--- config.mk ---
export PLATFORM = asap7
export DESIGN_NAME = ascii_bit_word_assembler
export DESIGN_NICKNAME = d
export VERILOG_FILES = /design/src/rtl/ascii_bit_word_assembler.sv
export SDC_FILE = /design/constraint.sdc
export NUM_CORES = 1
export LEC_CHECK = 0
export ABC_AREA = 1
export BUFFER_PORTS_ARGS = -buffer_cell BUFx2_ASAP7_75t_R
export CAP_MARGIN = 5
export CORE_MARGIN = 1
export CORE_UTILIZATION = 55
export CORNER = TC
export CTS_BUF_LIST = BUFx8_ASAP7_75t_R
export DETAILED_ROUTE_END_ITERATION = 10
export PLACE_DENSITY_LB_ADDON = 0.15
export SLEW_MARGIN = 5
export SYNTH_ARGS = -nofsm -noshare
export SYNTH_HDL_FRONTEND = slang
export SYNTH_SLANG_ARGS = --single-unit
--- constraint.sdc ---
# times in ps, capacitances in fF
create_clock -name clk -period 620 [get_ports clk]
set_clock_uncertainty 15 [all_clocks]
set_input_delay 31 -clock clk [delete_from_list [all_inputs] [get_ports clk]]
set_output_delay 31 -clock clk [all_outputs]
set_load 2 [all_outputs]
--- src/rtl/ascii_bit_word_assembler.sv ---
// Assembles ASCII '0'/'1' characters into WORD_W-bit words (MSB-first or LSB-first)
// and queues completed or line-terminated words in a first-word-fall-through FIFO.
module ascii_bit_word_assembler #(
  parameter int WORD_W = 8,
  parameter int DEPTH  = 4,
  parameter int LEN_W  = $clog2(WORD_W + 1)
) (
  input  logic                         clk,
  input  logic                         reset,
  input  logic [7:0]                   char_in,
  input  logic                         char_valid,
  output logic                         char_ready,
  input  logic                         reverse,
  output logic [WORD_W-1:0]            word_out,
  output logic [LEN_W-1:0]             word_len,
  output logic                         word_valid,
  input  logic                         word_ready,
  output logic                         bad_char,
  output logic [$clog2(DEPTH+1)-1:0]   fifo_count
);

  localparam int PTR_W = $clog2(DEPTH);
  localparam int CNT_W = $clog2(DEPTH + 1);
  localparam logic [LEN_W-1:0] FULL_LEN = LEN_W'(WORD_W);
  localparam logic [CNT_W-1:0] FULL_CNT = CNT_W'(DEPTH);

  typedef enum logic {IDLE, COLLECT} state_t;

  state_t              state_q, state_d;
  logic [WORD_W-1:0]   shift_q, shift_d;
  logic [LEN_W-1:0]    cnt_q, cnt_d;
  logic                rev_q, rev_d;
  logic                bad_q, bad_d;
  logic                ready_q, ready_d;
  logic [PTR_W-1:0]    wr_ptr_q, wr_ptr_d;
  logic [PTR_W-1:0]    rd_ptr_q, rd_ptr_d;
  logic [CNT_W-1:0]    count_q, count_d;

  logic [WORD_W-1:0]   word_mem [DEPTH];
  logic [LEN_W-1:0]    len_mem  [DEPTH];

  logic                accept, is_bit, is_eol, rev_sel, pop, push;
  logic [LEN_W-1:0]    cnt_inc, bit_pos, push_len;
  logic [WORD_W-1:0]   bit_mask, set_word, push_word;

  assign accept  = char_valid && ready_q;
  assign is_bit  = (char_in[7:1] == 7'h18);
  assign is_eol  = (char_in == 8'h0A) || (char_in == 8'h0D);
  assign cnt_inc = cnt_q + 1'b1;

  // The first bit of a word uses the live reverse input; later bits use the latched copy.
  assign rev_sel  = (state_q == IDLE) ? reverse : rev_q;
  assign bit_pos  = rev_sel ? cnt_q : (FULL_LEN - 1'b1 - cnt_q);
  assign bit_mask = {{(WORD_W-1){1'b0}}, 1'b1} << bit_pos;
  assign set_word = shift_q | (char_in[0] ? bit_mask : '0);

  always_comb begin
    state_d   = state_q;
    shift_d   = shift_q;
    cnt_d     = cnt_q;
    rev_d     = rev_q;
    bad_d     = 1'b0;
    push      = 1'b0;
    push_word = set_word;
    push_len  = cnt_inc;
    if (accept) begin
      if (is_bit) begin
        case (state_q)
          IDLE: begin
            rev_d   = reverse;
            state_d = COLLECT;
          end
          default: state_d = COLLECT;
        endcase
        shift_d = set_word;
        cnt_d   = cnt_inc;
        if (cnt_inc == FULL_LEN) begin
          push      = 1'b1;
          push_word = set_word;
          push_len  = FULL_LEN;
          state_d   = IDLE;
          cnt_d     = '0;
          shift_d   = '0;
        end
      end else if (is_eol) begin
        case (state_q)
          COLLECT: begin
            push      = 1'b1;
            push_word = shift_q;
            push_len  = cnt_q;
            state_d   = IDLE;
            cnt_d     = '0;
            shift_d   = '0;
          end
          default: state_d = IDLE;
        endcase
      end else begin
        bad_d = 1'b1;
      end
    end
  end

  // FIFO bookkeeping; push is never issued while full because char_ready is low then.
  assign pop = (count_q != '0) && word_ready;

  always_comb begin
    wr_ptr_d = push ? wr_ptr_q + 1'b1 : wr_ptr_q;
    rd_ptr_d = pop  ? rd_ptr_q + 1'b1 : rd_ptr_q;
    count_d  = count_q;
    case ({push, pop})
      2'b10:   count_d = count_q + 1'b1;
      2'b01:   count_d = count_q - 1'b1;
      default: count_d = count_q;
    endcase
    ready_d = (count_d != FULL_CNT);
  end

  always_ff @(posedge clk or negedge reset) begin
    if (!reset) begin
      state_q  <= IDLE;
      shift_q  <= '0;
      cnt_q    <= '0;
      rev_q    <= 1'b0;
      bad_q    <= 1'b0;
      ready_q  <= 1'b0;
      wr_ptr_q <= '0;
      rd_ptr_q <= '0;
      count_q  <= '0;
    end else begin
      state_q  <= state_d;
      shift_q  <= shift_d;
      cnt_q    <= cnt_d;
      rev_q    <= rev_d;
      bad_q    <= bad_d;
      ready_q  <= ready_d;
      wr_ptr_q <= wr_ptr_d;
      rd_ptr_q <= rd_ptr_d;
      count_q  <= count_d;
    end
  end

  always_ff @(posedge clk) begin
    if (push) begin
      word_mem[wr_ptr_q] <= push_word;
      len_mem[wr_ptr_q]  <= push_len;
    end
  end

  // Head entry is masked to zero when empty so stale storage never leaks out.
  assign word_valid = (count_q != '0);
  assign word_out   = word_valid ? word_mem[rd_ptr_q] : '0;
  assign word_len   = word_valid ? len_mem[rd_ptr_q]  : '0;
  assign fifo_count = count_q;
  assign char_ready = ready_q;
  assign bad_char   = bad_q;

endmodule

==> results.md, run 1 <==
- CP max stage delay: 87 ps
- Final Routed Wirelength: 1038 um
- Die area: 152.5 sq um
- HPWL after detailed placement: 763.1 um
- Final ANT Viol Nets: 0
- Leak: 53.14 nW
- Post-synthesis xor/xnor area fraction: 0.02994
- Critical R2R Launch: cnt_q[0]
- Post-synthesis adder-cell area fraction: 0
- Number of CTS-inserted buffers: 9
- Starting DRT DRC Count: 73
- Post-placement cell count: 560
- I/O pin total: 31
- CP Capture Type: flop
- # diodes: 0
- Startpoint types: flop
- Syn Area/Cell: 0.1310 sq um
- Routed vias: 3977
- Tcrit/Tclk final: 0.6353
- Core ar.: 105.8 sq um
- Hold Crit Class: in -> async
- Worst R2R End: word_mem[0][1]
- Clock power share: 0.243
- Complex-gate fraction of the synthesized area: 0.3003
- I/O Buffers: 30
- Area growth syn-to-layout: 10.42%
- CTS clk-pin slew, worst paths: 16 ps
- P_int: 0.2872 mW
- Drt pass-1 iters: 4
- Fin area: 65.07 sq um
- Sw Pwr: 0.1714 mW
- Initial Utilization: 0.5569
- Final setup fails: 0
- WP data required: 645 ps
- Clk Latency, worst-skew pair: 53 ps
- Synthesis Warnings: 1
- CTS tree: done
- Crit-path cells: NOR2x2 -> NAND2x2 -> NOR2x2 -> NAND3x1 -> OAI21x1 -> AND3x1 -> OR2x2 -> NAND2x2
- RSZ-0062 raised after global routing: no
- Outcome: complete, no violations
- Crit Path Max Fanout: 20
- Pwr per Cell Area: 7049 nW/um^2
- Reg2reg setup slack: 226 ps
- Crit Path Class: reg -> reg
- GRT Util Overall: 0.09013
- Cells after synthesis: 450
- Hold Vio Cnt, Final: 0
- Slew Viols, Final: 0
- First-pass GRT wire length: 1773 um
- Yosys reg bits: 71
- Share of cells above drive strength 1: 0.2191
- Worst-Margin Slew: 210.3 ps
- Headroom to the max-slew limit: 0.3427
- Most frequent cells in the layout: AO21x1 (87), OAI21x1 (69), DFFHQNx1 (48), INVx1 (38), NAND2x1 (36)
- Fill count: 581
- Total power: 0.4587 mW
- Cts hold-fix bufs: 2
- Post CTS Setup Buffer Count: 0
- Combinational Power Share: 0.440
- Delay-heaviest family, CP: simple AND/OR/NAND/NOR gates
- Critical Path AT: 419 ps
- Longest Clk Path Bufs: 2
- Simple-Gate Fraction of Synth Area: 0.2234
- Root Buffer: BUFx8
- Commonest non-fill, non-tap cell in the layout: AO21x1
- Switching share of power: 0.3737
- Largest family of logic cells by synthesized area: compound AO/OA/AOI/OAI gates
- Mapped cell area: 58.93 sq um
- Max-capacitance violation count: 0
- Number of cells on the critical path: 8
- GR Overflow Total: 0
- Die width: 12.35 um
- Seq pwr share: 0.317
- Final setup TNS: 0 ps
- Worst-case reg-to-reg path depth: 8
- Max VDD drop: 3.366 mV
- Vias in the first global route: 3772
- Crit path buffers/inverters: 0
- Yosys cell types: 30
- CTS sink count: 71
- Number of gates resized after cts: 0
- Slowest cell on the critical path: AND3x1
- Remaining DRCs: 0
- H-Tree Depth: 3
- Final design utilization: 0.6149
- Largest net degree at the start of global routing: 26
- Gpl congestion: 0.5334
- Vias per cell: 6.881
- Die span in y: 12.35 um
- Placed instance area: 62.69 sq um
- Register area share after synthesis: 0.3855
- Final net count: 510
- Min Tclk post-route: 393.9 ps
- Row count: 38
- Drt wl/cell: 1.796 um
- Fmax achieved: 2539 MHz
- Cell Count, Final, Fillers Out: 578
cells in the mapped netlist:
library cell | count | share of area
NAND3x2 | 1 | 0.0049
XOR2x2 | 11 | 0.030
BUFx6f | 3 | 0.0074
NOR2x1 | 28 | 0.042
OR3x1 | 3 | 0.0045
TIEHIx1 | 1 | 0.00074
NAND2x2 | 6 | 0.015
INVx1 | 37 | 0.027
OAI21x1 | 69 | 0.14
AO21x1 | 87 | 0.13
OR2x2 | 14 | 0.021
AND2x2 | 18 | 0.027
OR4x1 | 2 | 0.0035
INVx4 | 1 | 0.0015
BUFx2 | 10 | 0.012
AOI221x1 | 1 | 0.0035
AND4x1 | 1 | 0.0017
DFFHQNx1 | 48 | 0.24
NOR2x2 | 4 | 0.0099
AOI21x1 | 14 | 0.028
NAND2x1 | 36 | 0.053
BUFx3 | 6 | 0.0089
AND3x2 | 2 | 0.0035
NAND3x1 | 5 | 0.014
DFFASRHQNx1 | 23 | 0.15
INVx3 | 2 | 0.0025
AND3x1 | 13 | 0.019
OA21x2 | 2 | 0.0035
AND2x4 | 1 | 0.0025
NOR3x1 | 1 | 0.0027
worst max path at each step:
stage | from | endpoint | slack [ps]
after global placement | cnt_q[0] | word_mem[0][1] | 233
after detailed placement | cnt_q[0] | word_mem[0][1] | 226
after global routing | rd_ptr_q[0] | word_out[0] | 212
final | cnt_q[0] | word_mem[0][1] | 226
after CTS | cnt_q[0] | word_mem[0][1] | 228
after floorplan | cnt_q[0] | word_mem[1][3] | 309
cell families after synthesis:
kind of cell,Yosys count
buf+inv,59
flops,71
simple gates,135
compound gates,173
other cells,1
xor+xnor,11
power groups by stage:
stage               Sequential (mW)  Combinational, mW  Clock, mW
floorplan                     0.145              0.166          0
global placement              0.149              0.202          0
detailed placement            0.149              0.203          0
CTS                           0.146              0.204      0.112
global route                  0.146              0.213      0.117
finish                        0.145              0.202      0.111
layer usage:
metal	wire, um	global-route usage	vias up	part of all wire
M1	-	-	1569	-
M2	413	0.2151	2180	0.40
M3	506	0.1782	204	0.49
M4	95	0.02196	24	0.092
M5	22	0.02545	0	0.021
M6	0	0	0	0
M7	0	0	-	0
layout make-up:
| cell class | count | area (sq um) | share of cell area |
|---|---|---|---|
| clock inverters | 5 | 0.3062 | 0.004705 |
| inverters | 40 | 1.852 | 0.02846 |
| clock buffers | 11 | 1.925 | 0.02958 |
| flip-flops and latches | 71 | 22.72 | 0.3491 |
| repair buffers | 33 | 2.420 | 0.03719 |
| tie cells | 23 | 1.006 | 0.01546 |
| well taps | 76 | 2.216 | 0.03406 |
| multi-input cells | 319 | 32.63 | 0.5015 |
through the flow:
step                      setup slack [ps]  hold slack [ps]
after detailed placement             226.1            36.17
after global placement               233.4            35.38
final                                226.1            7.754
after CTS                            228.4            8.438
after global routing                 212.3            8.399
after floorplan                      308.5           -5.163
worst reg2reg max path: cells and delay by family (launching register included):
family           cells  stage delay (ps)
AO/OA/AOI/OAI        1               30
AND/OR/NAND/NOR      7              264
flip-flops           1               73
flip-flops by register name (all words and copies together) (netlist names):
name,cells
cnt_q,4
len_mem,16
shift_q,8
char_ready,1
rev_q,1
wr_ptr_q,2
fifo_count,3
word_mem,32
rd_ptr_q,2
bad_char,1
state_q,1
Note: power is estimated with default switching activity, not from simulation.
==> inputs of run 2 (changes only) <==
==> constraint.sdc (replaced) <==
# times in ps, capacitances in fF
create_clock -name clk -period 320 [get_ports clk]
set_clock_uncertainty 15 [all_clocks]
set_input_delay 16 -clock clk [delete_from_list [all_inputs] [get_ports clk]]
set_output_delay 16 -clock clk [all_outputs]
set_load 2 [all_outputs]
==> results.md, run 2 (same netlist as run 1, synthesis figures left out) <==
- Hold Crit Class: in -> reg (was in -> async)
- Area of the multi-input gates: 32.69 sq um (was 32.63 sq um)
- I/O pin total: 31 (unchanged)
- CTS clk-pin slew, worst paths: 17 ps (was 16 ps)
- Most frequent cells in the layout: AO21x1 (87), OAI21x1 (69), DFFHQNx1 (48), INVx1 (37), NAND2x1 (36) (was AO21x1 (87), OAI21x1 (69), DFFHQNx1 (48), INVx1 (38), NAND2x1 (36))
- Slew Viols, Final: 0 (unchanged)
- Leak: 56.63 nW (was 53.14 nW)
- Largest register FFs: 32 (unchanged)
- Routed M2 length: 429 um (was 413 um)
- Final setup fails: 0 (unchanged)
- Worst-case reg-to-reg path depth: 7 (was 8)
- Hold EP: bad_char
- Headroom to the max-slew limit: 0.6388 (was 0.3427)
- Die span in y: 12.35 um (unchanged)
- Routed vias: 4060 (was 3977)
- Gpl congestion: 0.5365 (was 0.5334)
- Tcrit/Tclk final: 0.9667 (was 0.6353)
- Fmax achieved: 3233 MHz (was 2539 MHz)
- Vias per cell: 6.801 (was 6.881)
- Critical R2R Launch: char_ready (was cnt_q[0])
- H-Tree Depth: 3 (unchanged)
- Pwr per Cell Area: 13430 nW/um^2 (was 7049 nW/um^2)
- Hold Vio Cnt, Final: 0 (unchanged)
- CTS tree: done (unchanged)
- Routed length on M3: 532 um (was 506 um)
- Remaining DRCs: 0 (unchanged)
- WP data required: 344 ps (was 645 ps)
- Commonest non-fill, non-tap cell in the layout: AO21x1 (unchanged)
- Setup WS post-layout: 10.66 ps (was 226.1 ps)
- Final Routed Wirelength: 1070 um (was 1038 um)
- Final ANT Viol Nets: 0 (unchanged)
- Hold Path Origin: char_valid
- Top reg by flops: word_mem (unchanged)
- Initial Utilization: 0.5569 (unchanged)
- Core ar.: 105.8 sq um (unchanged)
- Clk Latency, worst-skew pair: 54 ps (was 53 ps)
- Max-capacitance violation count: 0 (unchanged)
- Root Buffer: BUFx8 (unchanged)
- Largest net degree at the start of global routing: 26 (unchanged)
- M4 WL: 87 um (was 95 um)
- Worst R2R End: len_mem[3][0] (was word_mem[0][1])
- Drt pass-1 iters: 4 (unchanged)
- Total power: 0.8980 mW (was 0.4587 mW)
- Storage cell area: 22.72 sq um (unchanged)
- Max VDD drop: 6.977 mV (was 3.366 mV)
- Final setup TNS: 0 ps (unchanged)
- Longest Clk Path Bufs: 2 (unchanged)
- Min Tclk post-route: 309.3 ps (was 393.9 ps)
- CP Capture Type: flop (unchanged)
- Reg2reg setup slack: 11 ps (was 226 ps)
- Hold WS: 3.176 ps (was 7.754 ps)
- CTS sink count: 71 (unchanged)
- Final net count: 529 (was 510)
- Placed instance area: 64.12 sq um (was 62.69 sq um)
- Dpl ws: -0.9134 ps (was 226.1 ps)
- Fin area: 66.85 sq um (was 65.07 sq um)
- I/O Buffers: 30 (unchanged)
- Startpoint types: flop (unchanged)
- Number of CTS-inserted buffers: 9 (unchanged)
- GRT Util Overall: 0.09106 (was 0.09013)
- Critical Path AT: 333 ps (was 419 ps)
- Crit Path Class: reg -> reg (unchanged)
- Hold Crit Depth: 4
- Biggest regs: word_mem (32), len_mem (16), shift_q (8) (unchanged)
- GR Overflow Total: 0 (unchanged)
- HPWL after detailed placement: 792.3 um (was 763.1 um)
- Fill count: 584 (was 581)
- # diodes: 0 (unchanged)
- Starting DRT DRC Count: 79 (was 73)
- Share of cells above drive strength 1: 0.2514 (was 0.2191)
- Die width: 12.35 um (unchanged)
- First-pass GRT wire length: 1796 um (was 1773 um)
- Die area: 152.5 sq um (unchanged)
- Crit Path Max Fanout: 19 (was 20)
- Row count: 38 (unchanged)
- Area growth syn-to-layout: 13.43% (was 10.42%)
- Vias in the first global route: 3788 (was 3772)
- Outcome: complete, no violations (unchanged)
- Drt wl/cell: 1.792 um (was 1.796 um)
- Worst-Margin Slew: 115.6 ps (was 210.3 ps)
## run 2: layer usage
metal / track usage / part of all wire / vias up
M2: 0.2130 / 0.40 / 2241
M4: 0.02249 / 0.081 / 25
M6: 0 / 0 / 0
M3: 0.1852 / 0.50 / 187
M7: 0 / 0 / -
M1: - / - / 1607
M5: 0.02326 / 0.019 / 0
## run 2: final cells by class
cell class,count,share of cell area
Clock inverter,6,0.006761
Clock buffer,10,0.02617
Sequential cell,71,0.3398
Tap cell,76,0.03315
Timing Repair Buffer,52,0.06238
Inverter,40,0.02770
Multi-Input combinational cell,319,0.4890
Tie cell,23,0.01505
## run 2: critical path, stage by stage, from the launching register on
cell         delay, ps
DFFASRHQNx1         80
INVx3               14
AND3x1              37
NAND2x2             17
AND2x4              29
NOR2x2              35
NAND2x1             39
OAI21x1             21
## run 2: where the power goes
| group | internal, mW | leakage [nW] | total [mW] | switching (mW) |
|---|---|---|---|---|
| registers | 0.261 | 13.8 | 0.274 | 0.0133 |
| logic | 0.181 | 39.9 | 0.407 | 0.226 |
| clock network | 0.113 | 2.87 | 0.217 | 0.104 |
## run 2: per-stage QoR
stage | std cells | utilization
finish | 597 | 0.6317
global route | 597 | 0.6317
CTS | 595 | 0.6295
detailed placement | 575 | 0.6060
global placement | 575 | 0.6060
floorplan | 472 | -
## run 2: timing repair
item / CTS / global route
hold buffers: 4 / 0
endpoints found under the setup margin: 0 / 32
gates resized for setup: 0 / 1
endpoints found under the hold margin: 24 / 0
setup buffers: 0 / 2
## run 2: worst max path at each step
stage | from | endpoint | cells after the start
after detailed placement | cnt_q[0] | word_mem[0][1] | 9
after global placement | cnt_q[0] | word_mem[0][1] | 9
after CTS | cnt_q[0] | word_mem[0][1] | 9
after floorplan | cnt_q[0] | word_mem[1][3] | 9
final | char_ready | len_mem[3][0] | 7
after global routing | cnt_q[0] | word_mem[0][1] | 9
==> inputs of run 3 (changes only) <==
--- a/config.mk
+++ b/config.mk
@@ -11,7 +11,6 @@
 export CORE_MARGIN = 1
 export CORE_UTILIZATION = 55
 export CORNER = TC
-export CTS_BUF_LIST = BUFx8_ASAP7_75t_R
 export DETAILED_ROUTE_END_ITERATION = 10
 export PLACE_DENSITY_LB_ADDON = 0.15
 export SLEW_MARGIN = 5
==> results.md, run 3 (same netlist as run 1, synthesis figures left out) <==
- Outcome: complete, no violations (unchanged)
- Commonest non-fill, non-tap cell in the layout: AO21x1 (unchanged)
- CP max stage delay: 86 ps (was 80 ps)
- Vias per cell: 6.684 (was 6.801)
- Pwr per Cell Area: 13080 nW/um^2 (was 13430 nW/um^2)
- Drt pass-1 iters: 4 (unchanged)
- Hold WS: 1.918 ps (was 3.176 ps)
- # diodes: 0 (unchanged)
- Cell Count, Final, Fillers Out: 611 (was 597)
- Post-placement cell count: 575 (unchanged)
- Final design utilization: 0.6484 (was 0.6317)
- Die span in y: 12.35 um (unchanged)
- Crit-path cells: INVx3 -> AND3x2 -> NAND2x2 -> AND2x4 -> NOR2x2 -> NAND2x1 -> OAI21x1 (was INVx3 -> AND3x1 -> NAND2x2 -> AND2x4 -> NOR2x2 -> NAND2x1 -> OAI21x1)
- Setup WS post-layout: 8.180 ps (was 10.66 ps)
- CP Capture Type: flop (unchanged)
- Hold EP: bad_char (unchanged)
- Top reg by flops: word_mem (unchanged)
- Worst-Margin Slew: 107.2 ps (was 115.6 ps)
- Crit Path Class: reg -> reg (unchanged)
- Number of CTS-inserted buffers: 9 (unchanged)
- Crit Path Max Fanout: 19 (unchanged)
- Remaining DRCs: 0 (unchanged)
- Final ANT Viol Nets: 0 (unchanged)
- Area growth syn-to-layout: 16.43% (was 13.43%)
- WP data required: 355 ps (was 344 ps)
- CTS sink count: 71 (unchanged)
- Share of cells above drive strength 1: 0.2860 (was 0.2514)
- Critical Path AT: 347 ps (was 333 ps)
- CTS clk-pin slew, worst paths: 40 ps (was 17 ps)
- Fin area: 68.61 sq um (was 66.85 sq um)
- Min Tclk post-route: 311.8 ps (was 309.3 ps)
- Headroom to the max-slew limit: 0.6650 (was 0.6388)
- Longest Clk Path Bufs: 2 (unchanged)
- Placed instance area: 64.12 sq um (unchanged)
- Vias in the first global route: 3848 (was 3788)
- Row count: 38 (unchanged)
- Slew Viols, Final: 0 (unchanged)
- Highest metal used: M5 (unchanged)
- Gpl congestion: 0.5365 (unchanged)
- Biggest regs: word_mem (32), len_mem (16), shift_q (8) (unchanged)
- Core ar.: 105.8 sq um (unchanged)
- CTS tree: done (unchanged)
- Hold Crit Depth: 5 (was 4)
- First-pass GRT wire length: 1809 um (was 1796 um)
- I/O Buffers: 30 (unchanged)
- Critical R2R Launch: char_ready (unchanged)
- Hold Vio Cnt, Final: 0 (unchanged)
- Slowest cell on the critical path: DFFASRHQNx1 (unchanged)
- Initial Utilization: 0.5569 (unchanged)
- Worst-case reg-to-reg path depth: 7 (unchanged)
- Hold Path Origin: char_valid (unchanged)
- GR Overflow Total: 0 (unchanged)
- Largest register FFs: 32 (unchanged)
- Max VDD drop: 7.432 mV (was 6.977 mV)
- RSZ-0062 raised after global routing: yes
- H-Tree Depth: 3 (unchanged)
- HPWL after detailed placement: 792.3 um (unchanged)
- Fmax achieved: 3207 MHz (was 3233 MHz)
- Final net count: 543 (was 529)
- Die area: 152.5 sq um (unchanged)
- Final Routed Wirelength: 1115 um (was 1070 um)
- Worst R2R End: len_mem[3][0] (unchanged)
- M4 WL: 86 um (was 87 um)
- Reg2reg setup slack: 8 ps (was 11 ps)
- GRT Util Overall: 0.09242 (was 0.09106)
- Largest net degree at the start of global routing: 26 (unchanged)
- I/O pin total: 31 (unchanged)
- Routed length on M3: 566 um (was 532 um)
- Final setup fails: 0 (unchanged)
- Startpoint types: flop (unchanged)
- Die width: 12.35 um (unchanged)
- Routed M2 length: 434 um (was 429 um)
- Dpl ws: -0.9134 ps (unchanged)
- Root Buffer: BUFx2 (was BUFx8)
- Routed vias: 4084 (was 4060)
- Most frequent cells in the layout: AO21x1 (87), OAI21x1 (69), BUFx2 (51), DFFHQNx1 (48) (was AO21x1 (87), OAI21x1 (69), DFFHQNx1 (48), INVx1 (37), NAND2x1 (36))
- Leak: 59.83 nW (was 56.63 nW)
- Starting DRT DRC Count: 70 (was 79)
- Clk Latency, worst-skew pair: 67 ps (was 54 ps)
- Hold Crit Class: in -> reg (unchanged)
- Tcrit/Tclk final: 0.9744 (was 0.9667)
- Max-capacitance violation count: 0 (unchanged)
- Drt wl/cell: 1.825 um (was 1.792 um)
==> run 3: cell type report <==
cell class	instances	area [sq um]
tie	23	1.006
sequential	71	22.72
timing repair buffer	66	5.628
inverter	40	1.866
clock inverter	3	0.2187
tap	76	2.216
clock buffer	13	1.852
multi-input combinational	319	33.11
fill	576	37.21
==> run 3: how the worst max path moves through the flow <==
stage	endpoint	from	cells past startpoint
floorplan	word_mem[1][3]	cnt_q[0]	9
global placement	word_mem[0][1]	cnt_q[0]	9
detailed placement	word_mem[0][1]	cnt_q[0]	9
CTS	word_out[3]	rd_ptr_q[0]	5
global route	len_mem[3][3]	char_ready	7
finish	len_mem[3][0]	char_ready	7
==> run 3: power by group <==
part           internal (mW)  switching (mW)  leakage [nW]
sequential             0.258          0.0138          13.8
combinational          0.186           0.228          43.3
clock                  0.112          0.0991          2.72
==> run 3: per-layer routing <==
metal	vias up	global-route usage
M7	-	0
M3	188	0.1887
M6	0	0
M4	27	0.02222
M1	1634	-
M2	2235	0.2103
M5	0	0.02983
==> run 3: repair_timing <==
item,4_1_cts,5_1_grt
gates resized for setup,0,22
setup endpoints to repair,11,48
pin swaps,1,4
cloned,0,2
hold buffers,11,1
setup buffers,2,4
endpoints found under the hold margin,30,1
==> run 3: per-stage QoR <==
stage,TNS (ps),power (mW)
final,0,0.8978
after CTS,0,0.8971
after global placement,0,0.6880
after floorplan,0,0.6011
after detailed placement,-1.027,0.6909
after global routing,-31.28,0.9313
==> run 3: worst max-delay path: cells and delay by family (launching register included) <==
| family | cells | cell delay, ps |
|---|---|---|
| and+or+nand+nor | 5 | 152 |
| AOI/OAI and AO/OA | 1 | 21 |
| DFF | 1 | 86 |
| buffers and inverters | 1 | 14 |
